==> src/rtl/btn_pkg.sv <==
// Shared definitions for the button conditioner: button indices, the
// auto-repeat state encoding and small sizing helpers.
package btn_pkg;

    // Button positions inside btn_raw / held
    localparam int BTN_LEFT  = 0;
    localparam int BTN_RIGHT = 1;
    localparam int BTN_INC   = 2;
    localparam int BTN_DEC   = 3;
    localparam int NUM_BTN   = 4;

    // Per-button auto-repeat state
    typedef enum logic [1:0] {
        IDLE   = 2'd0,
        DELAY  = 2'd1,
        REPEAT = 2'd2
    } rep_state_e;

    // Larger of two integers, used to size the shared repeat counter
    function automatic int max_int(input int a, input int b);
        return (a > b) ? a : b;
    endfunction

    // Counter width able to hold 0..n-1, never narrower than one bit
    function automatic int cnt_width(input int n);
        return (n > 1) ? $clog2(n) : 1;
    endfunction

endpackage

==> src/rtl/btn_debounce.sv <==
// One button bit: two-flop synchronizer, debounce filter and a registered
// single-cycle press pulse on each debounced 0->1 transition.
module btn_debounce
    import btn_pkg::*;
#(
    parameter int DEBOUNCE_CYC = 1_000_000
) (
    input  logic clk,
    input  logic rst,
    input  logic raw,
    output logic level,
    output logic press
);

    localparam int             CW       = cnt_width(DEBOUNCE_CYC);
    localparam logic [CW-1:0]  CNT_LAST = CW'(DEBOUNCE_CYC - 1);

    logic          s1_q;
    logic          s2_q;
    logic          stable_q;
    logic          stable_d;
    logic          press_q;
    logic          press_d;
    logic [CW-1:0] cnt_q;
    logic [CW-1:0] cnt_d;

    // Debounce decision: count consecutive disagreeing cycles, flip once the
    // disagreement has persisted for DEBOUNCE_CYC cycles
    always_comb begin
        stable_d = stable_q;
        cnt_d    = '0;
        press_d  = 1'b0;
        if (s2_q != stable_q) begin
            if (cnt_q == CNT_LAST) begin
                stable_d = s2_q;
                cnt_d    = '0;
                // Only the rising edge of the debounced level is a command
                press_d  = s2_q;
            end else begin
                cnt_d = cnt_q + CW'(1);
            end
        end
    end

    // Synchronizer and filter state
    always_ff @(posedge clk or posedge rst) begin
        if (rst) begin
            s1_q     <= 1'b0;
            s2_q     <= 1'b0;
            stable_q <= 1'b0;
            cnt_q    <= '0;
            press_q  <= 1'b0;
        end else begin
            s1_q     <= raw;
            s2_q     <= s1_q;
            stable_q <= stable_d;
            cnt_q    <= cnt_d;
            press_q  <= press_d;
        end
    end

    assign level = stable_q;
    assign press = press_q;

endmodule

==> src/rtl/btn_cond.sv <==
// Button conditioner: four debounced buttons producing single-cycle command
// pulses, with optional auto-repeat while a button is held.
module btn_cond
    import btn_pkg::*;
#(
    parameter int         DEBOUNCE_CYC     = 1_000_000,
    parameter int         REPEAT_DELAY_CYC = 50_000_000,
    parameter int         REPEAT_RATE_CYC  = 12_500_000,
    parameter logic [3:0] REPEAT_MASK      = 4'b1100
) (
    input  logic       clk,
    input  logic       rst,
    input  logic [3:0] btn_raw,
    output logic       left,
    output logic       right,
    output logic       inc,
    output logic       dec,
    output logic [3:0] held
);

    // Repeat counter is shared between the delay and rate phases
    localparam int              RCW        = cnt_width(max_int(REPEAT_DELAY_CYC, REPEAT_RATE_CYC));
    localparam logic [RCW-1:0]  DELAY_LAST = RCW'(REPEAT_DELAY_CYC - 1);
    localparam logic [RCW-1:0]  RATE_LAST  = RCW'(REPEAT_RATE_CYC - 1);

    logic [NUM_BTN-1:0] level_w;
    logic [NUM_BTN-1:0] press_w;
    logic [NUM_BTN-1:0] rep_w;
    logic [NUM_BTN-1:0] pulse_w;

    genvar gi;
    generate
        for (gi = 0; gi < NUM_BTN; gi++) begin : g_btn

            btn_debounce #(
                .DEBOUNCE_CYC (DEBOUNCE_CYC)
            ) u_debounce (
                .clk   (clk),
                .rst   (rst),
                .raw   (btn_raw[gi]),
                .level (level_w[gi]),
                .press (press_w[gi])
            );

            if (REPEAT_MASK[gi]) begin : g_rep
                rep_state_e     state_q;
                rep_state_e     state_d;
                logic [RCW-1:0] rcnt_q;
                logic [RCW-1:0] rcnt_d;
                logic           rep_q;
                logic           rep_d;

                // The FSM observes the registered press pulse one cycle after
                // the debounced level rose. Logically it entered DELAY with
                // rcnt=0 on that rising edge, so the IDLE branch performs the
                // first DELAY step directly; repeat timing stays anchored to
                // the press-pulse edge.

                // State register
                always_ff @(posedge clk or posedge rst) begin
                    if (rst) begin
                        state_q <= IDLE;
                        rcnt_q  <= '0;
                        rep_q   <= 1'b0;
                    end else begin
                        state_q <= state_d;
                        rcnt_q  <= rcnt_d;
                        rep_q   <= rep_d;
                    end
                end

                // Next-state and counter update
                always_comb begin
                    state_d = state_q;
                    rcnt_d  = rcnt_q;
                    case (state_q)
                        IDLE: begin
                            rcnt_d = '0;
                            if (press_w[gi]) begin
                                if (DELAY_LAST == '0) begin
                                    state_d = REPEAT;
                                end else begin
                                    state_d = DELAY;
                                    rcnt_d  = RCW'(1);
                                end
                            end
                        end
                        DELAY: begin
                            if (!level_w[gi]) begin
                                state_d = IDLE;
                                rcnt_d  = '0;
                            end else if (rcnt_q == DELAY_LAST) begin
                                state_d = REPEAT;
                                rcnt_d  = '0;
                            end else begin
                                rcnt_d = rcnt_q + RCW'(1);
                            end
                        end
                        REPEAT: begin
                            if (!level_w[gi]) begin
                                state_d = IDLE;
                                rcnt_d  = '0;
                            end else if (rcnt_q == RATE_LAST) begin
                                rcnt_d = '0;
                            end else begin
                                rcnt_d = rcnt_q + RCW'(1);
                            end
                        end
                        default: begin
                            state_d = IDLE;
                            rcnt_d  = '0;
                        end
                    endcase
                end

                // Repeat pulse request, registered by the state register
                always_comb begin
                    rep_d = 1'b0;
                    case (state_q)
                        IDLE:    rep_d = press_w[gi] && (DELAY_LAST == '0);
                        DELAY:   rep_d = level_w[gi] && (rcnt_q == DELAY_LAST);
                        REPEAT:  rep_d = level_w[gi] && (rcnt_q == RATE_LAST);
                        default: rep_d = 1'b0;
                    endcase
                end

                // A repeat pulse registered on the edge where the debounced
                // level fell is suppressed, so release never yields a pulse
                assign rep_w[gi] = rep_q & level_w[gi];
            end else begin : g_norep
                assign rep_w[gi] = 1'b0;
            end
        end
    endgenerate

    // Command pulse = press pulse OR repeat pulse (never coincident)
    assign pulse_w = press_w | rep_w;

    assign left  = pulse_w[BTN_LEFT];
    assign right = pulse_w[BTN_RIGHT];
    assign inc   = pulse_w[BTN_INC];
    assign dec   = pulse_w[BTN_DEC];
    assign held  = level_w;

endmodule

==> config.mk <==
export PLATFORM = asap7
export DESIGN_NAME = btn_cond
export DESIGN_NICKNAME = d
export VERILOG_FILES = /design/src/rtl/btn_pkg.sv /design/src/rtl/btn_debounce.sv /design/src/rtl/btn_cond.sv
export SDC_FILE = /design/constraint.sdc
export NUM_CORES = 1
export LEC_CHECK = 0
export ABC_CLOCK_PERIOD_IN_PS = 700
export BUFFER_PORTS_ARGS = -buffer_cell BUFx2_ASAP7_75t_R
export CAP_MARGIN = 20
export CORE_MARGIN = 1
export CORE_UTILIZATION = 41
export CORNER = TC
export DETAILED_ROUTE_END_ITERATION = 8
export PLACE_DENSITY = 0.63
export SLEW_MARGIN = 40
export SYNTH_ARGS = -nofsm -noshare
export SYNTH_HDL_FRONTEND = slang
export SYNTH_SLANG_ARGS = --single-unit
export TNS_END_PERCENT = 1
==> constraint.sdc <==
# times in ps, capacitances in fF
create_clock -name clk -period 700 [get_ports clk]
set_input_delay 70 -clock clk [delete_from_list [all_inputs] [get_ports clk]]
set_output_delay 70 -clock clk [all_outputs]
set_load 2 [all_outputs]
==> flow_metrics.py, run 1 <==
metrics = {
    "power_and_ir_drop": {
        "power.total_mw": 0.408,
        "p_clk_share_pct": 57.7,
        "ir_drop_mv": 2.74,
        "p_leak_nw": 87.9,
        "switching_share_pct": 30.8,
        "power_density_nw_per_um2": 3170,
        "p_seq_share_pct": 37.1,
        "p_int_mw": 0.282,
        "comb_power_share_pct": 5.1,
        "p_switching_mw": 0.126,
    },
    "worst_setup_path": {
        "cp_max_fo": 9,
        "r2r_start": "g_btn[3].g_rep.rcnt_q[0]",
        "timing.rr.end": "g_btn[3].g_rep.rcnt_q[12]",
        "reg2reg_depth": 7,
        "arrival_ps": 470,
        "path_cells": "OR5x1 -> OR5x1 -> OR4x1 -> AO32x1 -> BUFx6f -> BUFx6f -> AND2x4",
        "start_kind": "flip-flop",
        "critical_path.max_stage_delay_ps": 79,
        "crit_path_end_kind": "flip-flop",
        "crit_required_ps": 778,
        "reg2reg_slack_ps": 307,
        "crit_type": "flip-flop to flip-flop",
        "cp_slowest_cell": "DFFASRHQNx1",
    },
    "finish": {
        "multiInputGateArea_um2": 49.6,
        "fillers": 1347,
        "regArea_um2": 58.4,
        "finalNetCount": 894,
        "layout_common_cells": "154 x DFFASRHQNx1, 154 x TIEHIx1, 80 x NAND2x1",
        "areaGrowthSynthToFinish_pct": 14.4,
        "drive_gt1_share_pct": 23.3,
        "antenna_cells": 0,
    },
    "floorplan": {
        "rows": 60,
        "die_h_um": 18.5,
        "ios": 14,
        "dieWidth_um": 18.5,
        "initial_utilization_pct": 42.1,
        "dieArea_um2": 344,
        "core_area_um2": 267,
    },
    "timing": {
        "finalCritPeriodShare_pct": 56.1,
        "clock_skew_ps": 5.97,
        "slew_headroom_pct": 46.0,
        "fmax_mhz": 2550,
        "worst_pin_slew_ps": 173,
        "finalSetupViolCount": 0,
        "hold_viol_final": 0,
        "setup_tns_ps": 0,
        "fin_crit_ps": 393,
        "rsz0062_at_grt": "no",
        "slew_violations": 0,
    },
    "clock_tree": {
        "cts_root_buf": "BUFx4",
        "cts_tree": "built",
        "cts_buffer_depth": 2,
        "numCtsBuffers": 17,
        "clkSinkCount": 154,
        "clock_latency_ps": 85,
        "clk_pin_slew_ps": 17,
        "htreeDepth": 4,
        "postCtsSetupRepairBufs": 0,
    },
    "synthesis": {
        "ys_seq_elements": 154,
        "yosys_warnings": 1,
        "synthTopCellsByArea": "DFFASRHQNx1 52%, NAND2x1 6.2%, AND3x1 5.2%, OR3x1 4.4%, XOR2x2 4.1%",
        "synth_top_area_share_pct": 52.0,
        "synth.yosys.seq_area_share_pct": 52.0,
        "yosysTopAreaCell": "DFFASRHQNx1",
        "synth_area_um2": 112,
        "syn_inst": 713,
        "synth.distinct_cells": 34,
        "avgSynthCellArea_um2": 0.157,
    },
    "placement": {
        "port-buffer-count": 13,
        "globalplace.congestion": 0.519,
        "dpl.hpwl_um": 1150,
    },
    "route": {
        "wl_per_cell_um": 1.68,
        "wl_um": 1710,
        "dr.pass1.iters": 4,
        "ant_nets": 0,
        "initialDrtViolationCount": 168,
        "vias": 6966,
        "wl_m2_um": 734,
        "drc": 0,
        "vias_per_cell": 6.82,
        "wl_m3_um": 860,
        "wl_m4_um": 89,
    },
    "worst_hold_path": {
        "hold_class": "primary input to async pin",
    },
    "global_routing": {
        "gr-total-overflow": 0,
        "grt_max_degree": 79,
        "grt_usage_pct": 6.29,
        "grt_pass1_wl_um": 2930,
        "first_global_vias": 6403,
    },
    "run": {
        "cap_viol_max_count": 0,
    },
    "outcome": {
        "status": "finished clean",
    },
}
[metal layers]
layer  GRT usage (%)  up-vias  part of all wire (%)
M3              12.6      235                    50
M5              1.63        0                   1.6
M2              15.1     4015                    43
M7                 0        -                     0
M4              1.60       19                   5.2
M1                 -     2697                     -
M6                 0        0                     0
[through the flow]
| step | instance area (um^2) | hold WS, ps | instances | worst slack, ps | utilization, % |
|---|---|---|---|---|---|
| after floorplan | 119 | 46.6 | 866 | 212 | - |
| after global placement | 121 | 47.1 | 975 | 290 | 45.5 |
| after detailed placement | 122 | 47.4 | 978 | 311 | 45.7 |
| after CTS | 128 | 0.961 | 1017 | 308 | 47.8 |
| after global routing | 128 | 10.1 | 1021 | 296 | 48.1 |
| final | 128 | 12.0 | 1021 | 307 | 48.1 |
[worst max-delay path by stage]
stage,from,endpoint,slack [ps],depth (start not counted)
2_1_floorplan,rst,g_btn[0].u_debounce.cnt_q[0],212,1
3_3_place_gp,g_btn[3].g_rep.rcnt_q[0],g_btn[3].g_rep.rcnt_q[12],290,5
3_5_place_dp,g_btn[3].g_rep.rcnt_q[0],g_btn[3].g_rep.rcnt_q[12],311,7
4_1_cts,g_btn[3].g_rep.rcnt_q[0],g_btn[3].g_rep.rcnt_q[12],308,7
5_1_grt,g_btn[3].g_rep.rcnt_q[0],g_btn[3].g_rep.rcnt_q[12],296,7
6_report,g_btn[3].g_rep.rcnt_q[0],g_btn[3].g_rep.rcnt_q[12],307,7
[flip-flops by register name (all words and copies together), names as in the netlist]
| name | cells |
|---|---|
| g_btn.g_rep.rcnt_q | 52 |
| g_btn.g_rep.rep_q | 2 |
| g_btn.g_rep.state_q | 4 |
| g_btn.u_debounce.cnt_q | 80 |
| g_btn.u_debounce.level | 4 |
| g_btn.u_debounce.press | 4 |
| g_btn.u_debounce.s1_q | 4 |
| g_btn.u_debounce.s2_q | 4 |
[synthesized netlist by cell type]
library cell  instances
DFFASRHQNx1         154
NAND2x1              80
AND3x1               67
OR3x1                56
INVx1                47
OR4x1                44
OR2x2                33
OAI21x1              32
XOR2x2               29
AND2x2               22
BUFx2                21
OA21x2               19
OR5x1                19
OA211x2              16
AND3x2               14
AND4x1               13
NOR2x1               11
XNOR2x2               7
AND2x4                6
NOR3x1                4
AND5x1                2
AO21x1                2
AO32x1                2
AOI21x1               2
BUFx6f                2
AND4x2                1
AOI211x1              1
BUFx12f               1
BUFx3                 1
NAND3x1               1
OA222x2               1
OA22x2                1
OAI22x1               1
TIEHIx1               1
[layout make-up]
| cell class | instances | share of cell area [%] |
|---|---|---|
| Clock buffer | 21 | 3.16 |
| Clock inverter | 11 | 0.965 |
| Inverter | 47 | 1.64 |
| Multi-Input combinational cell | 486 | 38.6 |
| Sequential cell | 154 | 45.5 |
| Tap cell | 120 | 2.73 |
| Tie cell | 154 | 5.25 |
| Timing Repair Buffer | 28 | 2.16 |
[kinds of logic (layout without fill, tap and decap cells)]
family                 after synthesis  in the layout  share of synthesized area [%]
AND/OR/NAND/NOR                    373            373                           31.2
flip-flops                         154            154                           52.0
AO/OA/AOI/OAI                       77             77                           7.86
buffers and inverters               72            107                           3.77
XOR/XNOR                            36             36                           5.14
other                                1            154                         0.0390
[power groups by stage]
stage / clock [mW] / sequential [mW] / combinational, mW
finish: 0.235 / 0.151 / 0.0209
global route: 0.247 / 0.151 / 0.0229
CTS: 0.239 / 0.151 / 0.0197
detailed placement: 0 / 0.155 / 0.0190
global placement: 0 / 0.155 / 0.0190
floorplan: 0 / 0.155 / 0.0168
[timing repair]
| action | CTS | global route |
|---|---|---|
| hold buffers | 7 | 2 |
| endpoints found under the hold margin | 4 | 23 |
| gates resized for setup | 0 | 0 |
| setup endpoints to repair | 0 | 0 |
[worst max-delay path, delay by kind of cell, from the launching register on]
| kind | cells | cell delay, ps |
|---|---|---|
| AND/OR/NAND/NOR | 4 | 195 |
| buffers and inverters | 2 | 54 |
| AO/OA/AOI/OAI | 1 | 55 |
| flip-flops | 1 | 79 |
Power figures use the tool's default switching activity.
==> run 2: changes to the inputs <==
- ABC_CLOCK_PERIOD_IN_PS: 700 -> 330
- PLACE_DENSITY: 0.63 -> 0.65
- clock period: 700 -> 330 ps (I/O delays scaled with it)
==> run 2 against run 1 <==
- worst hold slack better by 3.8 ps
- setup slack worse by 300 ps
- cell count grew 4.8%
- utilization rose by 1.4 points
- first-iteration DRC count increased by 7.7%
- via count rose by 4.7%
- largest power group unchanged
- clock power rose by 110%
- highest routed layer unchanged
- register-to-register slack worse by 300 ps
==> flow_metrics.py, run 2 (synthesized netlist as in run 1, its figures left out) <==
metrics = {
    "outcome": {
        "status": "finished clean",
    },
    "run": {
        "cap_viol_max_count": 0,
    },
    "placement": {
        "pre_cts_ws_ps": 7.62,
        "port-buffer-count": 13,
        "dpl.hpwl_um": 1240,
        "globalplace.congestion": 0.551,
    },
    "timing": {
        "fin_crit_ps": 327,
        "slew_headroom_pct": 51.8,
        "slew_violations": 0,
        "hold_slack_ps": 15.8,
        "clock_skew_ps": 5.97,
        "hold_viol_final": 0,
        "finalSetupViolCount": 0,
        "fmax_mhz": 3060,
        "fin_ws_ps": 2.70,
        "worst_pin_slew_ps": 154,
        "rsz0062_at_grt": "yes",
        "finalCritPeriodShare_pct": 99.2,
    },
    "finish": {
        "fillers": 1411,
        "antenna_cells": 0,
        "largest-register": "g_btn.u_debounce.cnt_q",
        "utilization_pct": 49.5,
        "finalNetCount": 943,
        "regArea_um2": 58.4,
        "multiInputGateArea_um2": 49.6,
        "areaGrowthSynthToFinish_pct": 17.7,
        "drive_gt1_share_pct": 27.4,
        "largest_reg_flops": 80,
        "top_regs": "g_btn.u_debounce.cnt_q (80), g_btn.g_rep.rcnt_q (52)",
        "layout_common_cells": "154 x DFFASRHQNx1, 154 x TIEHIx1, 80 x NAND2x1",
    },
    "global_routing": {
        "first_global_vias": 6681,
        "grt_max_degree": 67,
        "gr-total-overflow": 0,
        "grt_pass1_wl_um": 3050,
        "grt_usage_pct": 6.56,
    },
    "floorplan": {
        "core_area_um2": 267,
        "dieArea_um2": 344,
        "ios": 14,
        "die_h_um": 18.5,
        "dieWidth_um": 18.5,
        "initial_utilization_pct": 42.1,
        "rows": 60,
    },
    "power_and_ir_drop": {
        "comb_power_share_pct": 5.7,
        "p_seq_share_pct": 37.3,
        "p_switching_mw": 0.253,
        "ir_drop_mv": 3.24,
        "switching_share_pct": 29.6,
        "p_leak_nw": 95.7,
        "power_density_nw_per_um2": 6480,
        "p_int_mw": 0.603,
        "power.total_mw": 0.856,
        "p_clk_share_pct": 56.9,
    },
    "worst_setup_path": {
        "critical_path.max_stage_delay_ps": 64,
        "crit_type": "flip-flop to flip-flop",
        "crit_path_end_kind": "flip-flop",
        "r2r_start": "g_btn[2].g_rep.rcnt_q[1]",
        "cp_max_fo": 26,
        "start_kind": "flip-flop",
        "cp_slowest_cell": "DFFASRHQNx1",
        "reg2reg_depth": 6,
        "reg2reg_slack_ps": 3,
        "crit_required_ps": 405,
        "cp_common_cell": "OR4x1",
        "path_cells": "OR5x1 -> BUFx3 -> OR4x1 -> OR4x1 -> AND4x2 -> OA211x2",
        "arrival_ps": 402,
        "timing.rr.end": "g_btn[2].g_rep.rcnt_q[18]",
    },
    "clock_tree": {
        "cts_root_buf": "BUFx4",
        "postCtsSetupRepairBufs": 0,
        "cts_tree": "built",
        "clock_latency_ps": 84,
        "clk_pin_slew_ps": 17,
        "clkSinkCount": 154,
        "cts_buffer_depth": 2,
        "htreeDepth": 4,
        "numCtsBuffers": 17,
    },
    "route": {
        "wl_um": 1800,
        "drc": 0,
        "vias": 7290,
        "initialDrtViolationCount": 181,
        "wl_per_cell_um": 1.68,
        "dr.pass1.iters": 4,
        "vias_per_cell": 6.81,
        "ant_nets": 0,
    },
    "worst_hold_path": {
        "min_path_cells": 5,
        "hold_class": "primary input to flip-flop",
        "min-delay-start": "btn_raw[3]",
        "holdPathEnd": "g_btn[3].u_debounce.s1_q",
    },
}
run 2: changes by cell type in the layout (fill, tap and decap cells not counted), sizes merged:
cell,change
INV,-3
BUF,+52
run 2: timing repair:
action / 4_1_cts / 5_1_grt
setup endpoints to repair: 0 / 19
gates resized for setup: 0 / 1
endpoints found under the hold margin: 67 / 0
hold buffers: 18 / 0
run 2: cell type report:
class | count | share of cell area, %
clock buffer | 24 | 3.23
timing repair buffer | 77 | 4.98
tap | 120 | 2.65
multi-input combinational | 486 | 37.6
sequential | 154 | 44.2
clock inverter | 8 | 0.684
tie | 154 | 5.10
inverter | 47 | 1.59
run 2: through the flow:
stage / TNS, ps / instances / area, um^2
2_1_floorplan: -280 / 866 / 119
3_3_place_gp: 0 / 1020 / 126
3_5_place_dp: 0 / 1020 / 126
4_1_cts: 0 / 1070 / 132
5_1_grt: -108 / 1070 / 132
6_report: 0 / 1070 / 132
run 2: worst max-delay path, delay by kind of cell, from the launching register on:
family | cells | cell delay [ps]
DFF | 1 | 64
and+or+nand+nor | 4 | 181
buffers and inverters | 1 | 26
AOI/OAI and AO/OA | 1 | 45
run 2: power by group through the flow:
stage	Combinational [mW]	Clock, mW	Sequential (mW)
CTS	0.0489	0.494	0.320
detailed placement	0.0455	0	0.327
global placement	0.0451	0	0.327
floorplan	0.0356	0	0.328
global route	0.0531	0.511	0.319
finish	0.0491	0.487	0.320
run 2: layer usage:
metal / up-vias / wire length [um] / track usage [%]
M7: - / 0 / 0
M6: 0 / 0 / 0
M5: 0 / 23 / 1.36
M4: 24 / 103 / 1.85
M3: 226 / 934 / 13.5
M2: 4245 / 734 / 15.4
M1: 2795 / - / -
run 2: worst max path at each step:
stage / from / end / slack, ps / depth (start not counted)
detailed placement: g_btn[2].g_rep.rcnt_q[4] / g_btn[2].g_rep.rcnt_q[6] / 8 / 6
global route: g_btn[2].g_rep.rcnt_q[4] / g_btn[2].g_rep.rcnt_q[6] / -9 / 6
floorplan: g_btn[2].g_rep.rcnt_q[0] / g_btn[2].g_rep.rcnt_q[14] / -25 / 7
CTS: g_btn[2].g_rep.rcnt_q[1] / g_btn[2].g_rep.rcnt_q[11] / 3 / 6
finish: g_btn[2].g_rep.rcnt_q[1] / g_btn[2].g_rep.rcnt_q[18] / 3 / 6
global placement: g_btn[2].g_rep.rcnt_q[4] / g_btn[2].g_rep.rcnt_q[21] / 12 / 6
